<file path="src/rtl/timersignal_gen.sv">
// Multi-channel timer-signal generator: per-channel period/high-time, periodic or one-shot.
// Define TIMERSIGNAL_PRESCALE_EN to advance channel counters only on a shared PRE_DIV tick.
module timersignal_gen #(
    parameter int CHANNELS = 4,
    parameter int CNT_W    = 16,
    parameter int PRE_DIV  = 4
) (
    input  logic                      tsin,
    input  logic                      reset,
    input  logic [CHANNELS-1:0]       start,
    input  logic [CHANNELS-1:0]       stop,
    input  logic [CHANNELS-1:0]       mode,
    input  logic [CHANNELS*CNT_W-1:0] period,
    input  logic [CHANNELS*CNT_W-1:0] high,
    output logic [CHANNELS-1:0]       tsout,
    output logic [CHANNELS-1:0]       busy,
    output logic [CHANNELS-1:0]       done
);

    typedef enum logic {IDLE, RUN} state_t;

    localparam logic [CNT_W-1:0] ONE = CNT_W'(1);

    logic tick;

`ifdef TIMERSIGNAL_PRESCALE_EN
    localparam int PRE_W = (PRE_DIV > 1) ? $clog2(PRE_DIV) : 1;
    localparam logic [PRE_W-1:0] PRE_LAST = PRE_W'(PRE_DIV - 1);

    logic [PRE_W-1:0] pre;

    // NOTE: sequential state uses non-blocking assignments so every flop samples pre-edge values.
    always_ff @(posedge tsin) begin
        if (!reset)
            pre <= '0;
        else if (pre == PRE_LAST)
            pre <= '0;
        else
            pre <= pre + PRE_W'(1);
    end

    assign tick = (pre == PRE_LAST);
`else
    // Without the prescaler every edge is an advance event.
    assign tick = (PRE_DIV >= 1);
`endif

    for (genvar g = 0; g < CHANNELS; g++) begin : g_ch
        state_t           state, state_nx;
        logic [CNT_W-1:0] cnt, cnt_nx;
        logic [CNT_W-1:0] per_l, per_nx;
        logic [CNT_W-1:0] hi_l, hi_nx;
        logic             mode_l, mode_nx;
        logic             out_q, out_nx;
        logic             done_q, done_nx;
        logic [CNT_W-1:0] per_in, hi_in;

        assign per_in = period[g*CNT_W +: CNT_W];
        assign hi_in  = high[g*CNT_W +: CNT_W];

        always_comb begin
            // NOTE: every output of this block gets a default first, so no path can infer a latch.
            state_nx = state;
            cnt_nx   = cnt;
            per_nx   = per_l;
            hi_nx    = hi_l;
            mode_nx  = mode_l;
            out_nx   = out_q;
            done_nx  = 1'b0;

            if (stop[g]) begin
                state_nx = IDLE;
                out_nx   = 1'b0;
            end else if (start[g] && (per_in != '0)) begin
                per_nx   = per_in;
                hi_nx    = hi_in;
                mode_nx  = mode[g];
                cnt_nx   = '0;
                state_nx = RUN;
                out_nx   = (hi_in != '0);
            end else if ((state == RUN) && tick) begin
                if (cnt == per_l - ONE) begin
                    done_nx = 1'b1;
                    cnt_nx  = '0;
                    if (mode_l) begin
                        state_nx = IDLE;
                        out_nx   = 1'b0;
                    end else begin
                        out_nx   = (hi_l != '0);
                    end
                end else begin
                    // cnt < per_l-1 here, so cnt+1 cannot overflow CNT_W bits.
                    cnt_nx = cnt + ONE;
                    out_nx = (cnt + ONE < hi_l);
                end
            end
        end

        always_ff @(posedge tsin) begin
            if (!reset) begin
                state  <= IDLE;
                cnt    <= '0;
                per_l  <= '0;
                hi_l   <= '0;
                mode_l <= 1'b0;
                out_q  <= 1'b0;
                done_q <= 1'b0;
            end else begin
                state  <= state_nx;
                cnt    <= cnt_nx;
                per_l  <= per_nx;
                hi_l   <= hi_nx;
                mode_l <= mode_nx;
                out_q  <= out_nx;
                done_q <= done_nx;
            end
        end

        assign tsout[g] = out_q;
        assign busy[g]  = (state == RUN);
        assign done[g]  = done_q;
    end

endmodule
</file>
<file path="config.mk">
export PLATFORM = ihp-sg13g2
export DESIGN_NAME = timersignal_gen
export DESIGN_NICKNAME = d
export VERILOG_FILES = /design/src/rtl/timersignal_gen.sv
export SDC_FILE = /design/constraint.sdc
export NUM_CORES = 1
export LEC_CHECK = 0
export ABC_AREA = 1
export BUFFER_PORTS_ARGS = -buffer_cell sg13g2_buf_2
export CORE_MARGIN = 24
export CORE_UTILIZATION = 50
export CTS_CLUSTER_SIZE = 7
export DETAILED_ROUTE_END_ITERATION = 12
export MAX_ROUTING_LAYER = Metal4
export PLACE_DENSITY = 0.78
export SYNTH_ARGS = -nofsm -noshare
export SYNTH_HDL_FRONTEND = slang
export SYNTH_SLANG_ARGS = --single-unit
</file>
<file path="constraint.sdc">
create_clock -name tsin -period 2.22 [get_ports tsin]
set_clock_uncertainty 0.2 [all_clocks]
set_input_delay 0.111 -clock tsin [delete_from_list [all_inputs] [get_ports tsin]]
set_output_delay 0.111 -clock tsin [all_outputs]
set_load 0.01 [all_outputs]
</file>
==> flow_summary.toml, run 1 <==
[floorplan]
tapCellCount = 0
die_h_um = 265
dieArea_sq_mm = 0.0704
rows = 56
dieWidth_um = 265
boundaryPins = 154
start_util = 0.514
core-area_sq_mm = 0.0459

[clock_network]
cts_buffers = 39
cts-root-buf = "buf_8"
cts.clk_slew.worst_paths_ns = 0.02
clock_latency_ns = 0.29
clk_path_buf_depth = 3
clock-sinks = 208
cts_tree = "built"
htreeDepth = 3

[logic_synthesis]
synth_top_area_share = 0.432
synth.area.top_cells = "dfrbpq_1, a21oi_1, nand2_1"
yosys.area.top_type = "dfrbpq_1"
yosys.cell_types.count = 32
synthFlopType = "dfrbpq_1"
ys_seq_area_frac = 0.432
syn_avg_cell_area_sq_um = 13.6
synth_seq_cells = 208
yosys-top-cells-count = "nand2_1, a21oi_1, dfrbpq_1"
synthCells = 1737
yosysMostFrequentCell = "nand2_1"
yosysWarnings = 1
netlist_area_sq_mm = 0.0236

[worst_hold_path]
min_path_type = "input pin to register"

[worst_setup_path]
r2r-start = "g_ch[2].per_l[1]"
rrSetupSlack_ns = -0.06
crit_fanout = 7
crit_end = "g_ch[2].cnt[6]"
crit_path_end_kind = "register"
criticalPathCategory = "register to register"
r2r_end = "g_ch[2].cnt[6]"
critical_path_required_ns = 2.17
startpoint_type = "register"
arrival_ns = 2.23
worstRegToRegCells = 16
cp-startpoint = "g_ch[2].per_l[1]"

[final_layout]
drive_gt1_frac = 0.146
nFillCells = 2157
design_area_sq_mm = 0.0315
areaGrowthSynthToFinish_pct = 33.7
diodes = 0
final_nets = 2518

[grt]
grt_pass1_vias = 13200
grt_pass1_wl_um = 85200
grt_max_degree = 9
grt_util_all_layers = 0.140
antenna_found_initial = 0
overflow = 0

[timing]
finalWorstSetupSlack_ns = -0.0570
finalCriticalPeriod_ns = 2.28
rsz0062_at_grt = "yes"
finalSetupViolations = 23
drv_fanout = 0
timing.final.crit_share = 1.03
maxSlewHeadroom = 0.873
finalHoldViolCount = 0
slew_viol_final = 0
worst_pin_slew_ns = 0.319
fmax_mhz = 439

[drt]
drt-wirelength-per-cell_um = 23.5
detail_route.first_pass.iterations = 5
drt-total-wl_um = 55700
route.detailed.drc = 0
ant_nets = 0
via_count = 13500
drt-initial-drc-count = 898
via_per_inst = 5.69

[flow_run]
timing.max_cap.violations = 0

[place]
globalplace.congestion = 0.680
hpwl_um = 40200
io_buffers = 153
placed_cell_area_sq_mm = 0.0268
place_ws_ns = -0.0949

[pwr]
power_mw = 10.1
power_leakage_nw = 1120
power_density_mw_per_mm2 = 320
ir_worst_vdd_mv = 10.6

[outcome]
status = "finished with violations"
violations = "negative setup slack"
## layer usage
metal / routed length [um] / share of wire / up-vias / GRT usage
Metal2: 29800 / 0.54 / 5996 / 0.265
Metal4: 4380 / 0.079 / 0 / 0.0106
Metal5: 0 / 0 / - / -
Metal3: 21500 / 0.39 / 573 / 0.143
Metal1: - / - / 6952 / -
## logic make-up after synthesis
family,Yosys count,share of synthesized area
and+or+nand+nor,686,0.244
other,1,0.000308
xor gates and xnor gates,119,0.0732
buffers and inverters,306,0.0859
AOI/OAI and AO/OA,417,0.165
DFF,208,0.432
## critical path, stage by stage (launching register included)
cell      delay, ns
dfrbpq_2       0.19
nor2_2         0.08
nand3_1        0.12
nor2_2         0.09
nand4_1        0.13
nand2b_1       0.15
nor2_2         0.11
nand4_1        0.11
buf_2          0.12
nor2_2         0.08
xnor2_1        0.15
nand2_2        0.07
and2_1         0.09
nand3_1        0.08
buf_2          0.14
nand4_1        0.12
a21oi_1        0.12
## worst min-delay path by stage
| stage | startpoint | end | slack (ns) | cells after the start |
|---|---|---|---|---|
| floorplan | stop[1] | g_ch[1].out_q | 0.03 | 3 |
| global placement | g_ch[2].per_l[15] | g_ch[2].per_l[15] | 0.09 | 2 |
| detailed placement | g_ch[2].per_l[15] | g_ch[2].per_l[15] | 0.09 | 2 |
| CTS | reset | g_ch[3].hi_l[1] | 0.006 | 4 |
| global route | reset | g_ch[3].hi_l[1] | 0.03 | 4 |
| finish | reset | g_ch[3].hi_l[1] | 0.02 | 4 |
## power breakdown
part | internal (mW) | switching [mW]
registers | 5.28 | 0.0703
clock network | 2.39 | 1.19
logic | 0.527 | 0.629
## sequential cells by signal, summed over array words and instances (netlist names)
register,cells
g_ch.out_q,4
g_ch.mode_l,4
g_ch.cnt,64
g_ch.hi_l,64
g_ch.done_q,4
g_ch.per_l,64
g_ch.state,4
## area by class of cell
cell class                 instances  area (sq um)  share of cell area
inverter                         198          1100              0.0348
tie                              208          1510              0.0478
clock inverter                     1          7.26            0.000230
multi-input combinational       1222         11700               0.370
timing repair buffer             499          5390               0.171
sequential                       208         10200               0.323
clock buffer                      41          1660              0.0527
## repair_timing
action,in CTS,in global routing
pin swaps,5,62
resized for setup,5,86
setup buffers,18,35
setup endpoints to repair,43,74
hold buffers,139,0
endpoints found under the hold margin,149,0
## layout by cell type (no fill, tap or decap), drive strengths merged, types with 108 or more instances in the layout
cell type / Yosys / final
o21ai: 155 / 155
buf: 106 / 401
xnor2: 108 / 108
dlygate4sd3: 0 / 139
inv: 198 / 199
a21oi: 236 / 236
nor2: 169 / 169
dfrbpq: 208 / 208
tiehi: 1 / 208
nand2: 265 / 265
## per-stage QoR
step	hold WS, ns	setup TNS, ns	instances	utilization
after floorplan	0.0340	0	1944	-
after global placement	0.0900	0	2145	0.583
after detailed placement	0.0919	-1.29	2145	0.583
after CTS	0.00640	0	2344	0.672
after global routing	0.0340	-10.78	2377	0.687
final	0.0181	-0.393	2377	0.687
Note: power is estimated with default switching activity, not from simulation.
==> run 2: changes to the inputs <==
--- a/config.mk
+++ b/config.mk
@@ -7,6 +7,7 @@
 export LEC_CHECK = 0
 export ABC_AREA = 1
 export BUFFER_PORTS_ARGS = -buffer_cell sg13g2_buf_2
+export CORE_ASPECT_RATIO = 1.4
 export CORE_MARGIN = 24
 export CORE_UTILIZATION = 50
 export CTS_CLUSTER_SIZE = 7
==> run 2 against run 1 <==
Net effect:
- the flow still finishes with violations (negative setup slack)
- clock-buffer cell count stayed put
- total power is 0.19% higher
- first-iteration DRC count increased by 15%
- maximum frequency shrank 1.9%
- non-clock buffer count grew 34
- final area up 1.2%
- sequential share of layout area shrank 0.35 points
- via count rose by 2.7%
- register-to-register slack got worse by 0.04 ns
- critical path depth increased by 1
- die area rose by 0.42%
- cell count is 1.4% higher
- critical endpoint unchanged
- largest cell class unchanged
- largest power group unchanged
==> flow_summary.toml, run 2 (same netlist as run 1, synthesis figures left out) <==
[outcome]
status = "finished with violations"
violations = "negative setup slack"

[pwr]
power_leakage_nw = 1150
seq_power_share = 0.529
combinationalPowerShare = 0.117
switching_share = 0.188
ir_worst_vdd_mv = 7.15
power_frac_clock = 0.354
p_int_mw = 8.21
p_switching_mw = 1.89
power_density_mw_per_mm2 = 317

[clock_network]
cts_buffers = 39
htreeDepth = 3
cts_tree = "built"
clock_latency_ns = 0.29
clock-sinks = 208
cts-root-buf = "buf_8"
clk_path_buf_depth = 3
cts.clk_slew.worst_paths_ns = 0.02

[worst_setup_path]
crit_top_cell = "nor2_2"
rrSetupSlack_ns = -0.10
critical_path_required_ns = 2.18
worst-path-buf-inv = 3
critical-path-top-delay-family = "simple AND/OR/NAND/NOR gates"
crit_fanout = 7
path_cells = "nor2_2, nand3_1, nor2_2, nand4_1, nand2b_1, nor2_2, nand4_1, buf_2, nor2_2, xnor2_1, nand2_1, and2_1, nand3_1, buf_4, buf_8, nand4_1, a21oi_1"
timing.critical_path.slowest_cell_delay_ns = 0.19
arrival_ns = 2.28
criticalPathCategory = "register to register"
crit_slowest_cell = "dfrbpq_2"
startpoint_type = "register"
crit_path_end_kind = "register"

[drt]
route.metal4.wl_um = 4730
route.detailed.drc = 0
wl_metal3_um = 20500
drt-total-wl_um = 56700
via_per_inst = 5.76
via_count = 13900
ant_nets = 0
drt-initial-drc-count = 1029
detail_route.first_pass.iterations = 5
drt-wirelength-per-cell_um = 23.5
metal2Wirelength_um = 31500

[grt]
grt_pass1_wl_um = 86300
overflow = 0
grt_pass1_vias = 13200
grt_util_all_layers = 0.140
antenna_found_initial = 0
grt_max_degree = 9

[floorplan]
tapCellCount = 0
die_h_um = 305
dieArea_sq_mm = 0.0707
core-area_sq_mm = 0.0464
start_util = 0.508
boundaryPins = 154
rows = 67
dieWidth_um = 232

[timing]
hold_slack_ns = 0.0709
finalSetupViolations = 36
worst_pin_slew_ns = 0.311
maxSlewHeadroom = 0.876
drv_fanout = 0
rsz0062_at_grt = "yes"
slew_viol_final = 0
finalHoldViolCount = 0
finalWorstSetupSlack_ns = -0.102
finalCriticalPeriod_ns = 2.32
fmax_mhz = 431
timing.final.crit_share = 1.05

[final_layout]
final_cell_mix = "nand2_1, a21oi_1, tiehi"
layout_commonest_cell = "nand2_1"
final_cells = 2411
drive_gt1_frac = 0.160
final_nets = 2552
areaGrowthSynthToFinish_pct = 35.2
largestRegisters = "g_ch.cnt (64), g_ch.hi_l (64), g_ch.per_l (64)"
diodes = 0

[place]
globalplace.congestion = 0.701
io_buffers = 153
hpwl_um = 39800
placed_cells = 2155

[flow_run]
timing.max_cap.violations = 0

[worst_hold_path]
min_path_type = "input pin to register"
## run 2: path summary, 6_finish.rpt
path / cells past startpoint / from / endpoint
max reg2reg: 17 / g_ch[2].per_l[1] / g_ch[2].cnt[6]
min reg2reg: 2 / g_ch[3].per_l[3] / g_ch[3].per_l[3]
max: 17 / g_ch[2].per_l[1] / g_ch[2].cnt[6]
min: 5 / start[3] / g_ch[3].state
## run 2: tightest hold or removal path: stages
cell and delay [ns]:
buf_2 0.06, nand2_1 0.07, inv_1 0.11, nor3_1 0.12
nor3_1 0.05
## run 2: power groups by stage
stage,sequential [mW],clock (mW),combinational [mW]
4_1_cts,5.34,3.60,1.08
3_5_place_dp,5.38,0,0.907
2_1_floorplan,5.36,0,0.619
3_3_place_gp,5.38,0,0.873
6_report,5.35,3.57,1.18
5_1_grt,5.36,3.74,1.30
## run 2: through the flow
stage / area [sq um] / setup slack [ns] / setup TNS (ns) / total power, mW / util
final: 31900 / -0.102 / -1.80 / 10.1 / 0.687
after detailed placement: 26800 / -0.0982 / -1.23 / 6.29 / 0.578
after global routing: 31900 / -0.257 / -8.81 / 10.4 / 0.687
after floorplan: 25100 / 0.0812 / 0 / 5.98 / -
after global placement: 26800 / -0.0122 / -0.0665 / 6.25 / 0.578
after CTS: 31000 / -0.00720 / -0.00720 / 10.0 / 0.667
## run 2: area by class of cell
type | count | area, sq um
clock inverter | 1 | 7.26
inverter | 198 | 1100
tie | 208 | 1510
sequential | 208 | 10200
multi-input combinational | 1222 | 11800
timing repair buffer | 533 | 5670
clock buffer | 41 | 1660
fill | 2128 | 14500
## run 2: per-layer routing
| metal | global-route usage | up-vias | part of all wire |
|---|---|---|---|
| Metal1 | - | 7019 | - |
| Metal2 | 0.281 | 6198 | 0.56 |
| Metal3 | 0.130 | 669 | 0.36 |
| Metal4 | 0.0120 | 0 | 0.083 |
| Metal5 | - | - | 0 |
## run 2: repair_timing
action	CTS	global route
resized for setup	4	122
setup buffers	17	59
pin swaps	9	77
endpoints found under the hold margin	155	0
hold buffers	142	0
endpoints found under the setup margin	47	76
==> run 3: changes to the inputs <==
--- a/config.mk
+++ b/config.mk
@@ -14,6 +14,7 @@
 export DETAILED_ROUTE_END_ITERATION = 12
 export MAX_ROUTING_LAYER = Metal4
 export PLACE_DENSITY = 0.78
+export SETUP_SLACK_MARGIN = 0.15
 export SYNTH_ARGS = -nofsm -noshare
 export SYNTH_HDL_FRONTEND = slang
 export SYNTH_SLANG_ARGS = --single-unit
==> run 3 against run 2 <==
Net effect:
- the flow still finishes with violations (negative setup slack)
- critical path type unchanged
- wire length decreased by 0.54%
- non-clock buffer count increased by 29
- clock-buffer cell count increased by 3
- worst setup slack improved by 0.10 ns
- maximum frequency increased by 4.5%
- total power increased by 0.44%
- clock power about the same
==> flow_summary.toml, run 3 (same netlist as run 1, synthesis figures left out) <==
[outcome]
status = "finished with violations"
violations = "negative setup slack"

[place]
hpwl_um = 38700
globalplace.congestion = 0.706
io_buffers = 153
place_ws_ns = -0.00749

[worst_setup_path]
arrival_ns = 2.18
crit_slowest_cell = "dfrbpq_2"
r2r-start = "g_ch[1].per_l[2]"
startpoint_type = "register"
worst-path-buf-inv = 4
path_cells = "nor3_2, nand4_1, buf_2, nor2_2, nand3_1, buf_4, nor3_2, nand4_1, buf_2, xnor2_1, a21oi_1, nand3_1, nand2_2, nor2_2, buf_8, a22oi_1, nor2_1"
worstRegToRegCells = 17
rrSetupSlack_ns = -0.001
critical_path_required_ns = 2.18
criticalPathCategory = "register to register"
critical-path-top-delay-family = "simple AND/OR/NAND/NOR gates"
crit_fanout = 8
crit_path_end_kind = "register"
r2r_end = "g_ch[1].cnt[5]"
timing.critical_path.slowest_cell_delay_ns = 0.18
crit_cells = 17

[grt]
grt_pass1_wl_um = 86900
grt_util_all_layers = 0.141
grt_max_degree = 9
grt_pass1_vias = 13300
overflow = 0
grt_use_metal2 = 0.281
grt_busiest_layer = "Metal2"
use_metal4 = 0.0148
antenna_found_initial = 0
use_metal3 = 0.130

[final_layout]
nFillCells = 2109
final_nets = 2581
multi_input_comb_area_sq_mm = 0.0118
drive_gt1_frac = 0.169
postLayoutCoreUtil = 0.695
final_cell_mix = "nand2_1, buf_1, a21oi_1"
diodes = 0
largestRegisters = "g_ch.cnt (64), g_ch.hi_l (64), g_ch.per_l (64)"
seqCellArea_sq_mm = 0.0102
areaGrowthSynthToFinish_pct = 36.8

[clock_network]
cts-root-buf = "buf_8"
cts_tree = "built"
clock_latency_ns = 0.29
clk_path_buf_depth = 3
cts_buffers = 39
clock-sinks = 208
htreeDepth = 3
cts.clk_slew.worst_paths_ns = 0.02

[floorplan]
core-area_sq_mm = 0.0464
start_util = 0.508
dieArea_sq_mm = 0.0707
die_h_um = 305
boundaryPins = 154
tapCellCount = 0
dieWidth_um = 232
rows = 67

[timing]
finalCriticalPeriod_ns = 2.22
drv_fanout = 0
finalHoldViolCount = 0
fmax_mhz = 450
worst_pin_slew_ns = 0.354
rsz0062_at_grt = "yes"
slew_viol_final = 0
timing.final.crit_share = 1.00
finalWorstSetupSlack_ns = -0.00116
hold_slack_ns = 0.0987
finalSetupViolations = 1
maxSlewHeadroom = 0.859

[drt]
route.detailed.drc = 0
via_count = 13800
drt-initial-drc-count = 1028
ant_nets = 0
detail_route.first_pass.iterations = 5
via_per_inst = 5.67
drt-wirelength-per-cell_um = 23.1
drt-total-wl_um = 56300

[pwr]
power_density_mw_per_mm2 = 314
ir_worst_vdd_mv = 13.0
power_leakage_nw = 1130

[flow_run]
timing.max_cap.violations = 0

[worst_hold_path]
whs_path_depth = 2
min_to = "g_ch[0].per_l[15]"
min_path_type = "register to register"
hp-start = "g_ch[0].per_l[15]"
run 3: cell types whose count changed in the layout (fill, tap and decap cells not counted), moves of 4 or more:
| cell | previous run | this run |
|---|---|---|
| nor4_1 | 41 | 37 |
| a21oi_2 | 28 | 24 |
| buf_1 | 201 | 214 |
| nor4_2 | 1 | 5 |
| a21oi_1 | 208 | 212 |
| buf_2 | 176 | 195 |
run 3: worst max path at each step:
stage,from,end,slack [ns]
after floorplan,g_ch[1].per_l[0],g_ch[1].cnt[11],0.09
after global placement,g_ch[1].cnt[2],g_ch[1].out_q,0.05
after detailed placement,g_ch[2].per_l[1],g_ch[2].cnt[14],-0.007
after CTS,g_ch[2].cnt[0],g_ch[2].out_q,0.07
after global routing,g_ch[0].per_l[1],g_ch[0].out_q,-0.22
final,g_ch[1].per_l[2],g_ch[1].cnt[5],-0.001
run 3: worst min-delay path, cell delays in order, from the launching register on:
cell and delay [ns]:
dfrbpq_1 0.18, inv_1 0.04, a21oi_1 0.05
run 3: power breakdown:
| part | internal, mW | switching [mW] |
|---|---|---|
| Clock | 2.40 | 1.20 |
| Combinational | 0.553 | 0.643 |
| Sequential | 5.28 | 0.0713 |
| Total | 8.24 | 1.91 |
run 3: what timing repair did:
item                                   in CTS  in global routing
hold buffers                              141                  0
setup buffers                              79                 39
setup endpoints to repair                  68                112
pin swaps                                  47                 59
endpoints found under the hold margin     160                  0
gates resized for setup                    30                106
run 3: routing by layer:
layer | wire length (um) | vias to the layer above
Metal1 | - | 7086
Metal2 | 31300 | 6144
Metal3 | 20100 | 617
Metal4 | 4900 | 0
Metal5 | 0 | -
run 3: area by class of cell:
class | count | share of cell area
inverters | 198 | 0.0344
multi-input cells | 1222 | 0.365
repair buffers | 562 | 0.185
flip-flops and latches | 208 | 0.316
tie cells | 208 | 0.0467
clock buffers | 44 | 0.0522
clock inverters | 1 | 0.000225
run 3: through the flow:
stage	total power [mW]	instances	TNS [ns]	area, sq um
floorplan	5.98	1944	0	25100
global placement	6.26	2139	0	26800
detailed placement	6.29	2139	-0.0236	26800
CTS	10.1	2404	0	31500
global route	10.5	2443	-9.22	32300
finish	10.1	2443	-0.00116	32300
